**src/rtl/uart_pkg.sv**
```systemverilog
// Shared definitions for the UART receive path: FSM state type, default
// bit timing and the 2-of-3 majority helper used by the sample voter.
package uart_pkg;

    localparam int unsigned UART_DEFAULT_BITCLKS  = 868;
    localparam int unsigned UART_DEFAULT_DATABITS = 8;

    typedef enum logic [2:0] {
        StIdle,
        StStart,
        StData,
        StStop,
        StBreak
    } uart_rx_state_t;

    function automatic logic majority3(input logic a, input logic b, input logic c);
        return (a & b) | (a & c) | (b & c);
    endfunction

endpackage

```
**src/rtl/uart_rx_vote.sv**
```systemverilog
// RX line synchroniser plus 3-sample majority voter. The vote is valid on the
// cycle the caller's bit counter reads 0: it covers that cycle and the two before.
module uart_rx_vote
    import uart_pkg::*;
(
    input  logic clk,
    input  logic rst_n,
    input  logic rx,
    output logic synced,
    output logic voted,
    output logic fall
);

    logic       meta_q;
    logic       sync_q;
    logic [1:0] hist_q;

    // All stages reset to the idle (high) level so reset never fakes a start edge.
    always_ff @(posedge clk or negedge rst_n) begin
        if (!rst_n) begin
            meta_q <= 1'b1;
            sync_q <= 1'b1;
            hist_q <= 2'b11;
        end else begin
            meta_q <= rx;
            sync_q <= meta_q;
            hist_q <= {hist_q[0], sync_q};
        end
    end

    assign synced = sync_q;
    assign voted  = majority3(sync_q, hist_q[0], hist_q[1]);
    assign fall   = hist_q[0] & ~sync_q;

endmodule

```
**src/rtl/uart_rx.sv**
```systemverilog
// UART receiver: frames start/data/stop from the voted RX line and presents each
// word on a valid/ready output register with frame-error and overrun flags.
module uart_rx
    import uart_pkg::*;
#(
    parameter int unsigned Bitclks  = UART_DEFAULT_BITCLKS,
    parameter int unsigned Databits = UART_DEFAULT_DATABITS
) (
    input  logic                CLK,
    input  logic                nRST,
    input  logic                RX,
    output logic [Databits-1:0] DATA,
    output logic                VALID,
    input  logic                READY,
    output logic                FRAMEERR,
    output logic                OVERRUN,
    input  logic                ERRCLR
);

    localparam int unsigned CntW = $clog2(Bitclks);
    localparam int unsigned IdxW = $clog2(Databits + 1);

    localparam logic [CntW-1:0] HalfLoad = CntW'(Bitclks / 2 - 1);
    localparam logic [CntW-1:0] FullLoad = CntW'(Bitclks - 1);
    localparam logic [IdxW-1:0] LastIdx  = IdxW'(Databits - 1);

    logic synced;
    logic voted;
    logic fall;

    uart_rx_state_t      state_q, state_d;
    logic [CntW-1:0]     cnt_q, cnt_d;
    logic [IdxW-1:0]     idx_q, idx_d;
    logic [Databits-1:0] shift_q, shift_d;
    logic [Databits-1:0] data_q, data_d;
    logic                valid_q, valid_d;
    logic                frameerr_q, frameerr_d;
    logic                overrun_q, overrun_d;

    logic cnt_zero;
    logic word_done;

    uart_rx_vote u_vote (
        .clk    (CLK),
        .rst_n  (nRST),
        .rx     (RX),
        .synced (synced),
        .voted  (voted),
        .fall   (fall)
    );

    assign cnt_zero = (cnt_q == '0);

    always_comb begin
        state_d    = state_q;
        cnt_d      = cnt_q;
        idx_d      = idx_q;
        shift_d    = shift_q;
        frameerr_d = 1'b0;
        word_done  = 1'b0;

        unique case (state_q)
            StIdle: begin
                if (fall) begin
                    cnt_d   = HalfLoad;
                    state_d = StStart;
                end
            end
            StStart: begin
                if (!cnt_zero) begin
                    cnt_d = cnt_q - 1'b1;
                end else if (voted) begin
                    state_d = StIdle;
                end else begin
                    cnt_d   = FullLoad;
                    idx_d   = '0;
                    state_d = StData;
                end
            end
            StData: begin
                if (!cnt_zero) begin
                    cnt_d = cnt_q - 1'b1;
                end else begin
                    shift_d = {voted, shift_q[Databits-1:1]};
                    cnt_d   = FullLoad;
                    if (idx_q == LastIdx) begin
                        state_d = StStop;
                    end else begin
                        idx_d = idx_q + 1'b1;
                    end
                end
            end
            StStop: begin
                if (!cnt_zero) begin
                    cnt_d = cnt_q - 1'b1;
                end else if (voted) begin
                    word_done = 1'b1;
                    state_d   = StIdle;
                end else begin
                    frameerr_d = 1'b1;
                    state_d    = StBreak;
                end
            end
            StBreak: begin
                if (synced) begin
                    state_d = StIdle;
                end
            end
            default: state_d = StIdle;
        endcase
    end

    // A word is taken only into a free register (or one being drained this cycle);
    // otherwise it is dropped and the overrun flag latches.
    always_comb begin
        data_d    = data_q;
        valid_d   = valid_q;
        overrun_d = overrun_q;

        if (valid_q && READY) begin
            valid_d = 1'b0;
        end
        if (word_done) begin
            if (!valid_q || READY) begin
                data_d  = shift_q;
                valid_d = 1'b1;
            end else begin
                overrun_d = 1'b1;
            end
        end
        if (ERRCLR) begin
            overrun_d = 1'b0;
        end
    end

    always_ff @(posedge CLK or negedge nRST) begin
        if (!nRST) begin
            state_q    <= StIdle;
            cnt_q      <= '0;
            idx_q      <= '0;
            shift_q    <= '0;
            data_q     <= '0;
            valid_q    <= 1'b0;
            frameerr_q <= 1'b0;
            overrun_q  <= 1'b0;
        end else begin
            state_q    <= state_d;
            cnt_q      <= cnt_d;
            idx_q      <= idx_d;
            shift_q    <= shift_d;
            data_q     <= data_d;
            valid_q    <= valid_d;
            frameerr_q <= frameerr_d;
            overrun_q  <= overrun_d;
        end
    end

    assign DATA     = data_q;
    assign VALID    = valid_q;
    assign FRAMEERR = frameerr_q;
    assign OVERRUN  = overrun_q;

endmodule

```
**config.mk**
```make
export PLATFORM = asap7
export DESIGN_NAME = uart_rx
export DESIGN_NICKNAME = d
export VERILOG_FILES = /design/src/rtl/uart_pkg.sv /design/src/rtl/uart_rx_vote.sv /design/src/rtl/uart_rx.sv
export SDC_FILE = /design/constraint.sdc
export NUM_CORES = 1
export LEC_CHECK = 0
export ABC_AREA = 1
export BUFFER_PORTS_ARGS = -buffer_cell BUFx2_ASAP7_75t_R
export CAP_MARGIN = 0
export CORE_ASPECT_RATIO = 0.5
export CORE_MARGIN = 0.75
export CORE_UTILIZATION = 43
export CORNER = BC
export CTS_BUF_LIST = BUFx16f_ASAP7_75t_R
export CTS_CLUSTER_SIZE = 40
export DETAILED_ROUTE_END_ITERATION = 6
export SYNTH_ARGS = -nofsm -noshare
export SYNTH_HDL_FRONTEND = slang
export SYNTH_SLANG_ARGS = --single-unit
export TNS_END_PERCENT = 10
```
**constraint.sdc**
```tcl
# times in ps, capacitances in fF
create_clock -name CLK -period 230 [get_ports CLK]
set_clock_uncertainty 15 [all_clocks]
set_input_delay 23 -clock CLK [delete_from_list [all_inputs] [get_ports CLK]]
set_output_delay 23 -clock CLK [all_outputs]
set_load 1 [all_outputs]
```
* After elaboration in Yosys (flattened, before gate mapping)
Cells that the tools add are included.
** Storage, ports and cells
- Bits in registers :: 40
** Cells by class
- Eq/ne operators :: 16
- Bitwise gates (word level) :: 7
- Reductions and logical operators :: 14
- Add/subtract/negate cells :: 2
- Multiplexer cells :: 32
** Operators with widths (number)
- $mux W10 :: 5
- $pmux W10 S4 :: 1
- $mux W3 :: 7
- $ne A2 B2 Y1 const B :: 9
- $mux W4 :: 4
- $pmux W3 S5 :: 1
- $mux W1 :: 12
- $logic_not A10 Y1 :: 1
- $sub A10 B1 Y10 const B :: 1
- $pmux W4 S2 :: 1
- $eq A3 B2 Y1 const B :: 2
- $reduce_and A2 Y1 :: 3
- $reduce_and A6 Y1 :: 1
- $reduce_and A5 Y1 :: 1
- $add A4 B1 Y4 const B :: 1
- $and A1 B1 Y1 :: 4
- $eq A4 B3 Y1 const B :: 1
- $reduce_and A4 Y1 :: 1
- $reduce_bool A2 Y1 :: 2
- $reduce_bool A4 Y1 :: 1
- $eq A3 B1 Y1 const B :: 1
- $eq A3 B3 Y1 const B :: 1
- $logic_not A3 Y1 :: 1
- $ne A3 B3 Y1 const B :: 1
- other kinds (7) :: 8

* Longest topological paths before layout
Gate-level depths: netlist (run 1).
- Depth after elaboration :: 8
- Gate-level depth with buffers :: 9
- Depth with buffers taken out :: 9

* Modules after synthesis
A second synthesis (run 1) with hierarchy kept.
** Unflattened totals
- Cell total of the unflattened synthesis :: 232
- Area total of the unflattened synthesis :: 32.834 um^2
** Modules (own cells, without submodules)
- uart_rx :: cells an instance 219, area an instance 30.603 um^2, instances 1
- uart_rx_vote :: cells an instance 13, area an instance 2.231 um^2, instances 1

* Worst setup path after synthesis (run 1)
OpenSTA, ideal clock, no wires.
- Kind :: register to register
- Start point :: register cnt_q[0]
- End point :: register shift_q[7]
- Data required time :: 209.8 ps
- Path buffers :: 1
- Cell stages (with the launch flop) :: 9
- Data arrival time :: 201.4 ps
- Clock period less this slack :: 221.6 ps
- Path slack :: 8.4 ps
- Cells stage by stage :: DFFASRHQNx1 -> NAND2x2 -> NOR2x2 -> NAND2x2 -> NOR2x2 -> NAND2x2 -> BUFx6f -> NOR2x1 -> AO21x2
** On the way
- Cells in the longest elaborated chain, start to end :: 2
** RTL lines
- start, declared :: line uart_rx.sv:32 : logic [CntW-1:0] cnt_q, cnt_d;
- start signal, assigned :: line uart_rx.sv:148 : cnt_q <= cnt_d;
- $logic_not A10 Y1 :: line uart_rx.sv:52 : assign cnt_zero = (cnt_q == '0);
- $reduce_and A2 Y1 (no line)
- end signal, assigned :: line uart_rx.sv:150 : shift_q <= shift_d;
- end, declared :: line uart_rx.sv:34 : logic [Databits-1:0] shift_q, shift_d;
Every way passes these cells.
A chain may end at the register's enable or synchronous reset.

* Final worst setup path (run 1)
- Start point :: register cnt_q[5]
- End point :: register idx_q[3]
** On the way
- Cells in the longest elaborated chain, start to end :: 3
** RTL lines
- $logic_not A10 Y1 (*) :: line uart_rx.sv:52
- $ne A2 B2 Y1 (no line)
- $reduce_and A5 Y1 (no line) (*)
- end signal, assigned :: line uart_rx.sv:149 : idx_q <= idx_d;
- end, declared :: line uart_rx.sv:33 : logic [IdxW-1:0] idx_q, idx_d;
Every way passes the cells marked *; elsewhere a longest branch is shown, timed or not.

==> results of run 1 <==
[flip-flops by register name, summed over array words and instances, names as in the netlist]
name	flops
shift_q	8
cnt_q	10
u_vote.meta_q	1
DATA	8
idx_q	4
FRAMEERR	1
VALID	1
u_vote.synced	1
state_q	3
OVERRUN	1
u_vote.hist_q	2
[cell usage after synthesis]
master	instances	area (um^2)
AOI21x1	10	1.17
NAND2x1	54	4.72
NAND2x2	3	0.437
OAI21x1	16	1.87
AO21x2	2	0.204
TIEHIx1	1	0.0437
AND2x2	10	0.875
NOR2x1	31	2.71
NAND3x1	9	1.44
BUFx6f	1	0.146
AND3x1	2	0.175
INVx1	45	1.97
AO21x1	24	2.10
DFFASRHQNx1	40	15.2
NOR2x2	3	0.437
OA21x2	4	0.408
BUFx2	1	0.0729
XOR2x2	3	0.481
[path summary, 6_finish.rpt]
check	slack (ps)	depth (start not counted)	end	startpoint
min reg2reg	17	1	u_vote.synced	u_vote.meta_q
min	2	2	DATA[4]	nRST
max reg2reg	12	6	idx_q[3]	cnt_q[5]
max	12	6	idx_q[3]	cnt_q[5]
min in group CLK	3	4	OVERRUN	ERRCLR
max in group asynchronous	134	3	shift_q[6]	nRST
[cell families (layout without fill, tap and decap cells)]
group | Yosys count | count (layout) | synth area share (%)
xor gates and xnor gates | 3 | 3 | 1.40
AOI/OAI and AO/OA | 56 | 56 | 16.7
buffers and inverters | 47 | 84 | 6.35
and+or+nand+nor | 112 | 112 | 31.4
DFF | 40 | 40 | 44.0
other | 1 | 40 | 0.127
[per-stage QoR]
stage | util, % | instance area (um^2) | setup slack [ps] | power (mW)
2_1_floorplan | - | 36.1 | 8.43 | 0.785
5_1_grt | 52.8 | 41.5 | 4.46 | 1.23
3_3_place_gp | 50.0 | 39.2 | 17.6 | 0.870
3_5_place_dp | 50.0 | 39.2 | 15.2 | 0.874
4_1_cts | 52.8 | 41.5 | 13.5 | 1.19
6_report | 52.8 | 41.5 | 12.5 | 1.18
[power groups by stage]
stage | sequential (mW) | combinational, mW | clock (mW)
3_3_place_gp | 0.303 | 0.567 | 0
4_1_cts | 0.300 | 0.574 | 0.318
3_5_place_dp | 0.304 | 0.570 | 0
2_1_floorplan | 0.306 | 0.479 | 0
5_1_grt | 0.303 | 0.603 | 0.328
6_report | 0.300 | 0.570 | 0.314
[worst reg2reg max path: cells and delay by family (launching register included)]
family	cells	stage delay (ps)
AO/OA/AOI/OAI	1	27
AND/OR/NAND/NOR	5	117
flip-flops	1	43
[area by class of cell]
class,instances,area [um^2],area share [%]
clock buffer,5,1.60,3.87
clock inverter,3,0.190,0.457
inverter,45,1.97,4.75
multi-input combinational,171,17.0,41.1
sequential,40,15.2,36.6
tap,46,1.34,3.24
tie,40,1.75,4.22
timing repair buffer,31,2.41,5.80
[per-layer routing]
metal / vias to the layer above / wire [um]
M4: 14 / 34
M3: 53 / 256
M6: 0 / 0
M1: 905 / -
M2: 1246 / 241
M7: - / 0
M5: 0 / 10
[timing repair]
action,in CTS,in global routing
setup buffers,0,0
hold endpoints to repair,24,0
hold buffers,6,0
gates resized for setup,0,0
==> summary.md, run 1 <==
| Metric | Value |
|---|---|
| Run status | completed |
| Total congestion overflow | 0 |
| ANT nets after route | 0 |
| GRT M2 Usage | roughly 15% |
| Share of layout cells above drive strength 1 | 18.8% |
| Crit Path Class | reg2reg |
| Post-Synthesis Cell Area | 34.4 um^2 |
| Setup_tns | 0 ps |
| Max Freq | about 4.6 GHz |
| HPWL Detailed | 405 um |
| Max Cap Viol | 0 |
| Sequential share of the synthesized area | 44.0% |
| Gr busiest metal | M2 |
| CP Cell Sequence | NAND2x1 -> NOR2x1 -> NAND3x1 -> NOR2x1 -> AO21x1 -> NAND2x1 |
| H-Tree Depth | 2 |
| Pre-Repair DR Iteration Count | 2 |
| First-pass GRT wire length | 946 um |
| Tmin final | 218 ps |
| Tightest Pin Transition | around 100 ps |
| Grt M3 use | 13.4% |
| I/O pin cnt | 16 |
| Sw frac | 42.9% |
| Port bufs | 15 |
| Via density | 5.82 |
| Sequential share of power | 25.3% |
| Final cell count without fillers | 381 |
| Arr. time, crit path | 220 ps |
| RSZ-0062 raised after global routing | no |
| Placed Cells | ~370 |
| CP peak stage delay | 43 ps |
| Site Rows | 23 |
| Worst Path Required | 232 ps |
| Iter 0 DRT Violations | 57 |
| Yosys warnings | 1 |
| Clock Tree Buf Depth | 2 |
| CTS Root Cell | BUFx16f |
| Diodes inserted | 0 |
| Clock Sinks | 40 |
| Via count | 2,218 |
| Logic pwr share | approximately half |
| P_sw | between 0.5 and 0.6 mW |
| Hold_ws | 1.88 ps |
| Vias in the first global route | 2,185 |
| DRC violations left | 0 |
| Die ar. | about 110 um^2 |
| Startpoint Class | flip-flop |
| Leakage | 21.7 nW |
| Fin. Hold Viols | 0 |
| Core area | ~80 um^2 |
| Final wirelength | 543 um |
| Worst-skew pair later-pin latency | 32 ps |
| Crit share post-route | between 90 and 100% |
| Clk slew on worst S/H paths | about 8.5 ps |
| Post-synthesis cell count | between 200 and 300 |
| Worst min-delay path category | in2async |
| Max VDD drop | 0.0101 V |
| CP Buf/Inv Count | 0 |
| Syn_area_per_cell | roughly 0.13 um^2 |
| Nets | 339 |
| Die width | approximately 14 um |
| Power per cell area | about 29,000 mW/mm^2 |
| CTS tree | built |
| WL/cell | 1.43 um |
| GP Congestion | 0.532 |
| Slew Limit Fails | 0 |
| Clock network fraction of design power | 26.6% |
| Syn-to-layout area delta | 20.4% |
| Post-synthesis register bit count | 40 |
| Largest net degree at the start of global routing | 28 |
| Total CTS buffers | 5 |
| Crit path capture type | flip-flop |
| Count of final setup violators | 0 |
| Gr usage total | 6.83% |
| CP max-delay cell | DFFASRHQNx1 |
| Commonest cells after routing, fill and taps aside | 54 x NAND2x1, 46 x INVx1, 40 x DFFASRHQNx1, 40 x TIEHIx1, 31 x NOR2x1 |
| Filler cells | 433 |
| Critical path's top delay family | simple AND/OR/NAND/NOR gates |
| Critical-path maximum fanout | 8 |
| Most common cell after layout, fill and taps aside | NAND2x1 |
| Die height | 7.83 um |
| M4 global-route usage | 2.66% |
| Cell variety after synth | 18 |
| Slew Limit Headroom | 69.6% |
| Int Pwr | 0.677 mW |
| Initial Util | 43.9% |
Note: power is estimated with default switching activity, not from simulation.
==> run 2: changes to the inputs <==
Settings changed: ABC_AREA 1 to 0.
==> summary.md, run 2 <==
| Metric | Value |
|---|---|
| CTS tree | built |
| Total CTS buffers | 5 |
| Reg2Reg Launch Point | u_vote.synced |
| Slew Limit Fails | 0 |
| WL/cell | 1.52 um |
| Crit share post-route | a little over nine tenths |
| Cell variety after synth | 35 |
| Hold_ws | 3.31 ps |
| Int Pwr | between 0.6 and 0.7 mW |
| Total Power | 1.03 mW |
| GRT M2 Usage | 16.0% |
| Share of layout cells above drive strength 1 | 30.3% |
| Grt M3 use | 12.6% |
| CP Buf/Inv Count | 1 |
| Compound-gate portion of the synthesized area | 24.7% |
| Clock Tree Buf Depth | 2 |
| Via density | ~6.3 |
| I/O pin cnt | 16 |
| Crit path capture type | flip-flop |
| Yosys top cell area share | about half |
| Main synth FF type | DFFASRHQNx1 |
| Simple-gate area share of the yosys netlist | between 15 and 20% |
| Main combinational cell family by area after synthesis | compound AO/OA/AOI/OAI gates |
| Logic pwr share | 41.3% |
| CP Cell Sequence | MAJx2 -> OR4x1 -> OR5x1 -> BUFx6f -> NAND2x1 -> OA21x2 |
| M4 global-route usage | 2.64% |
| P_sw | 0.391 mW |
| Post-synthesis register bit count | 40 |
| CP Depth | 6 |
| Worst Path Required | 232 ps |
| First-pass GRT wire length | 869 um |
| Die width | 13.5 um |
| Initial Util | 45.5% |
| Core area | 67.7 um^2 |
| Post-synth ARST share | 100% |
| Post-CTS Setup Repair Bufs | 0 |
| RSZ-0062 raised after global routing | no |
| Site Rows | 21 |
| Power per cell area | 27,400 mW/mm^2 |
| HPWL Detailed | 358 um |
| Leading cell type by number of instances after synthesis | DFFASRHQNx1 |
| Total congestion overflow | 0 |
| Clock Sinks | 40 |
| Filler cells | 402 |
| Fin. Hold Viols | 0 |
| Count of final setup violators | 0 |
| CTS Root Cell | BUFx16f |
| Crit Path Class | reg2reg |
| Max VDD drop | between 0.01 and 0.015 V |
| Die ar. | 101 um^2 |
| CP peak stage delay | 53 ps |
| Setup_tns | 0 ps |
| DRC violations left | 0 |
| Critical path's top delay family | simple AND/OR/NAND/NOR gates |
| Vias in the first global route | just under 2,000 |
| Largest net degree at the start of global routing | 30 |
| Most frequent cells after synthesis | 40 x DFFASRHQNx1, 37 x INVx1, 23 x OA21x2 |
| Tmin final | 222 ps |
| Yosys warnings | 1 |
| Via count | 2,076 |
| Iter 0 DRT Violations | 22 |
| Max Cap Viol | 0 |
| Gr busiest metal | M2 |
| Startpoint Class | flip-flop |
| Syn_area_per_cell | 0.146 um^2 |
| H-Tree Depth | 2 |
| Final wirelength | between 500 and 600 um |
| Pre-Repair DR Iteration Count | 3 |
| Worst-skew pair later-pin latency | between 30 and 40 ps |
| Area leader, netlist | DFFASRHQNx1 |
| Critical-path maximum fanout | 16 |
| Reg2Reg Depth | 6 |
| GP Congestion | approximately 0.55 |
| Sequential share of the synthesized area | 49.2% |
| Worst r2r dst | DATA[7] |
| Arr. time, crit path | roughly 220 ps |
| Sw frac | 38.0% |
| R2r setup slk | 8 ps |
| Max Freq | 4.50 GHz |
| Port bufs | 15 |
| Tightest Pin Transition | 99.8 ps |
| Clk slew on worst S/H paths | ~8.7 ps |
| Post-synthesis cell count | around 210 |
| Leakage | roughly 19 nW |
| ANT nets after route | 0 |
| Worst min-delay path category | in2async |
| Largest register FFs | 10 |
| Setup ws final | 7.69 ps |
| Gr usage total | 6.62% |
| CP max-delay cell | DFFASRHQNx1 |
| Setup WS pre-CTS | 10.6 ps |
| Clock network fraction of design power | roughly 31% |
| Area share of xor/xnor cells in the synthesized design | 0% |
| Adder-cell share of the synthesized area | 0.426% |
| Die height | 7.49 um |
| Synth area leaders | DFFASRHQNx1 49%, OA21x2 7.6%, AO21x1 6.0% |
| Syn-to-layout area delta | 21.9% |
| Run status | completed |
| Post-Synthesis Cell Area | 30.8 um^2 |
| Biggest register | cnt_q |
| Commonest cells after routing, fill and taps aside | 40 x DFFASRHQNx1, 40 x TIEHIx1, 37 x INVx1 |
| Nets | 291 |
| Diodes inserted | 0 |
| Slew Limit Headroom | 68.8% |
| Sequential share of power | 27.7% |
-- run 2: changes by cell type in the layout (fill, tap and decap cells not counted), sizes merged, moves of 5 or more --
cell / previous run / this run
BUF: 36 / 44
NOR2: 34 / 6
NAND3: 9 / 2
NAND2: 57 / 16
AND3: 2 / 8
OA21: 4 / 23
INV: 48 / 40
OAI21: 16 / 1
AO21: 26 / 21
-- run 2: worst max path at each step --
stage / startpoint / endpoint / slack [ps]
after global placement: u_vote.synced / DATA[7] / 12
after floorplan: u_vote.synced / DATA[6] / -0.7
after CTS: cnt_q[2] / OVERRUN / 7
final: u_vote.synced / DATA[7] / 8
after global routing: cnt_q[1] / OVERRUN / 0.5
after detailed placement: u_vote.synced / DATA[7] / 11
-- run 2: kinds of logic after synthesis --
kind of cell	count (synthesis)
AOI/OAI and AO/OA	70
DFF	40
and+or+nand+nor	52
other	1
adders and majority gates	1
buffers and inverters	47
-- run 2: area by class of cell --
class                      count  area (um^2)  area share [%]
inverter                      37         1.62            4.31
clock buffer                   5         1.60            4.27
tie                           40         1.75            4.66
clock inverter                 3        0.233           0.621
timing repair buffer          39         3.24            8.62
tap                           42         1.22            3.26
sequential                    40         15.2            40.4
multi-input combinational    123         12.7            33.9
-- run 2: timing repair --
item | CTS | global route
endpoints found under the hold margin | 27 | 0
setup endpoints to repair | 0 | 1
hold buffers | 9 | 0
resized for setup | 0 | 1
-- run 2: worst reg2reg max path, delay by kind of cell (launching register included) --
kind                       cells  stage delay (ps)
DFF                            1               53
AOI/OAI and AO/OA              1               17
and+or+nand+nor                3               76
adders and majority gates      1               29
buffers and inverters          1               19
-- run 2: power groups by stage --
stage / clock network, mW / registers [mW] / logic [mW]
2_1_floorplan: 0 / 0.277 / 0.378
3_3_place_gp: 0 / 0.288 / 0.418
3_5_place_dp: 0 / 0.288 / 0.420
4_1_cts: 0.324 / 0.284 / 0.424
5_1_grt: 0.332 / 0.287 / 0.447
6_report: 0.319 / 0.284 / 0.425
-- run 2: layer usage --
| layer | routed length, um | part of all wire [%] | vias up |
|---|---|---|---|
| M1 | - | - | 818 |
| M7 | 0 | 0 | - |
| M5 | 7 | 1.4 | 0 |
| M3 | 241 | 48 | 63 |
| M6 | 0 | 0 | 0 |
| M4 | 29 | 5.8 | 14 |
| M2 | 222 | 44 | 1181 |
-- run 2: through the flow --
stage	utilization, %	std cells	instance area (um^2)
after global routing	55.5	329	37.5
after global placement	51.8	312	35.0
after CTS	55.5	329	37.5
after detailed placement	51.8	312	35.0
final	55.5	329	37.5
after floorplan	-	250	32.5
==> run 3: changes to the inputs <==
Settings changed: BUFFER_PORTS_ARGS -buffer_cell BUFx2_ASAP7_75t_R to unset, CORE_UTILIZATION 43 to 40, DONT_BUFFER_PORTS set to 1.
==> summary.md, run 3 (same netlist as run 2, synthesis figures left out) <==
| Metric | Value |
|---|---|
| Run status | completed |
| Pre-Repair DR Iteration Count | 3 |
| Fin. Hold Viols | 0 |
| Reg2Reg Launch Point | u_vote.synced |
| Worst min-delay path category | in2async |
| Max VDD drop | around 0.011 V |
| Fin area | 36.2 um^2 |
| CP peak stage delay | roughly 48 ps |
| Share of layout cells above drive strength 1 | 25.6% |
| Syn-to-layout area delta | 17.4% |
| Iter 0 DRT Violations | between 80 and 90 |
| Biggest register | cnt_q |
| Arr. time, crit path | 226 ps |
| Filler cells | 384 |
| GP Congestion | ~0.54 |
| Crit path capture type | flip-flop |
| H-Tree Depth | 2 |
| First-pass GRT wire length | 853 um |
| Crit share post-route | 97.1% |
| Clk slew on worst S/H paths | 9 ps |
| R2r setup slk | 7 ps |
| Max Cap Viol | 0 |
| Placed Cells | 294 |
| Worst r2r dst | DATA[6] |
| ANT nets after route | 0 |
| Site Rows | 22 |
| Worst-skew pair later-pin latency | 33 ps |
| Clock Sinks | 40 |
| Diodes inserted | 0 |
| Tightest Pin Transition | 139 ps |
| Worst Path Required | 233 ps |
| CP max-delay cell | DFFASRHQNx1 |
| Via count | 2,037 |
| Slew Limit Headroom | 56.5% |
| Largest net degree at the start of global routing | 41 |
| Die width | 13.9 um |
| Final cell count without fillers | 314 |
| Placed cell areas | 33.4 um^2 |
| Core area | 73.5 um^2 |
| Die height | 7.71 um |
| Largest register FFs | 10 |
| Critical-path maximum fanout | 16 |
| Setup_tns | 0 ps |
| RSZ-0062 raised after global routing | no |
| Slew Limit Fails | 0 |
| Leakage | 17.9 nW |
| Clock Tree Buf Depth | 2 |
| Initial Util | 41.9% |
| Port bufs | 0 |
| Die ar. | 107 um^2 |
| Gr usage total | 6.24% |
| I/O pin cnt | 16 |
| Tmin final | 223 ps |
| Count of final setup violators | 0 |
| CTS tree | built |
| Crit Path Class | reg2reg |
| Multi-input logic area | 12.7 um^2 |
| FF/Latch Area | 15.2 um^2 |
| Fin util | about half |
| Reg2Reg Depth | 6 |
| CP Cell Sequence | MAJx2 -> OR4x1 -> OR5x1 -> BUFx6f -> NAND2x1 -> OA21x2 |
| Via density | around 6.5 |
| Total congestion overflow | 0 |
| CTS Root Cell | BUFx16f |
| HPWL Detailed | 343 um |
| Power per cell area | 27,900 mW/mm^2 |
| Nets | 274 |
| Commonest cells after routing, fill and taps aside | 40 x DFFASRHQNx1, 40 x TIEHIx1, 37 x INVx1 |
| Startpoint Class | flip-flop |
| Vias in the first global route | about 1,900 |
| Max Freq | ~4.5 GHz |
| Cts repair resizes | 0 |
| DRC violations left | 0 |
| WL/cell | 1.60 um |
| Total CTS buffers | 5 |
| Final wirelength | 501 um |
==> run 3: changes by cell type in the layout (fill, tap and decap cells not counted), sizes merged <==
cell	previous run	this run
BUF	44	27
==> run 3: worst max-delay path by stage <==
stage	from	end	slack, ps	depth (start not counted)
6_report	u_vote.synced	DATA[6]	7	6
5_1_grt	u_vote.synced	DATA[0]	3	6
4_1_cts	u_vote.synced	DATA[6]	3	6
3_5_place_dp	u_vote.synced	DATA[6]	5	6
3_3_place_gp	u_vote.synced	DATA[7]	7	6
2_1_floorplan	u_vote.synced	DATA[6]	-0.7	7
==> run 3: power breakdown <==
group          internal, mW  switching [mW]
combinational         0.172           0.230
clock                 0.205           0.117
sequential            0.243          0.0415
total                 0.620           0.388
==> run 3: layer usage <==
layer | track usage, % | routed length [um] | part of all wire (%)
M2 | 14.8 | 218 | 44
M3 | 11.8 | 240 | 48
M4 | 2.22 | 33 | 6.6
M5 | 1.73 | 9 | 1.8
M6 | 0 | 0 | 0
M7 | 0 | 0 | 0
==> run 3: per-stage QoR <==
step / hold slack [ps] / setup WS, ps / power, mW
global placement: -8.02 / 7.03 / 0.677
detailed placement: -9.21 / 5.10 / 0.679
floorplan: -17.8 / -0.654 / 0.654
finish: 0.558 / 6.78 / 1.01
global route: 4.09 / 2.75 / 1.04
CTS: 2.78 / 2.51 / 1.01
==> run 3: what timing repair did <==
action                                  CTS  global route
setup buffers                             0             1
hold buffers                             11             0
hold endpoints to repair                 43             0
endpoints found under the setup margin    0             8
==> run 3: final cells by class <==
cell class                      instances  area share [%]
Sequential cell                        40            41.9
Clock buffer                            5            4.43
Multi-Input combinational cell        123            35.1
Tie cell                               40            4.84
Clock inverter                          3           0.645
Timing Repair Buffer                   22            5.04
Inverter                               37            4.47
Tap cell                               44            3.55
==> run 3: critical path: cells and delay by family, from the launching register on <==
kind,cells,cell delay [ps]
flip-flops,1,48
buffers and inverters,1,19
AO/OA/AOI/OAI,1,17
AND/OR/NAND/NOR,3,74
adder cells (fa/ha/maj),1,31
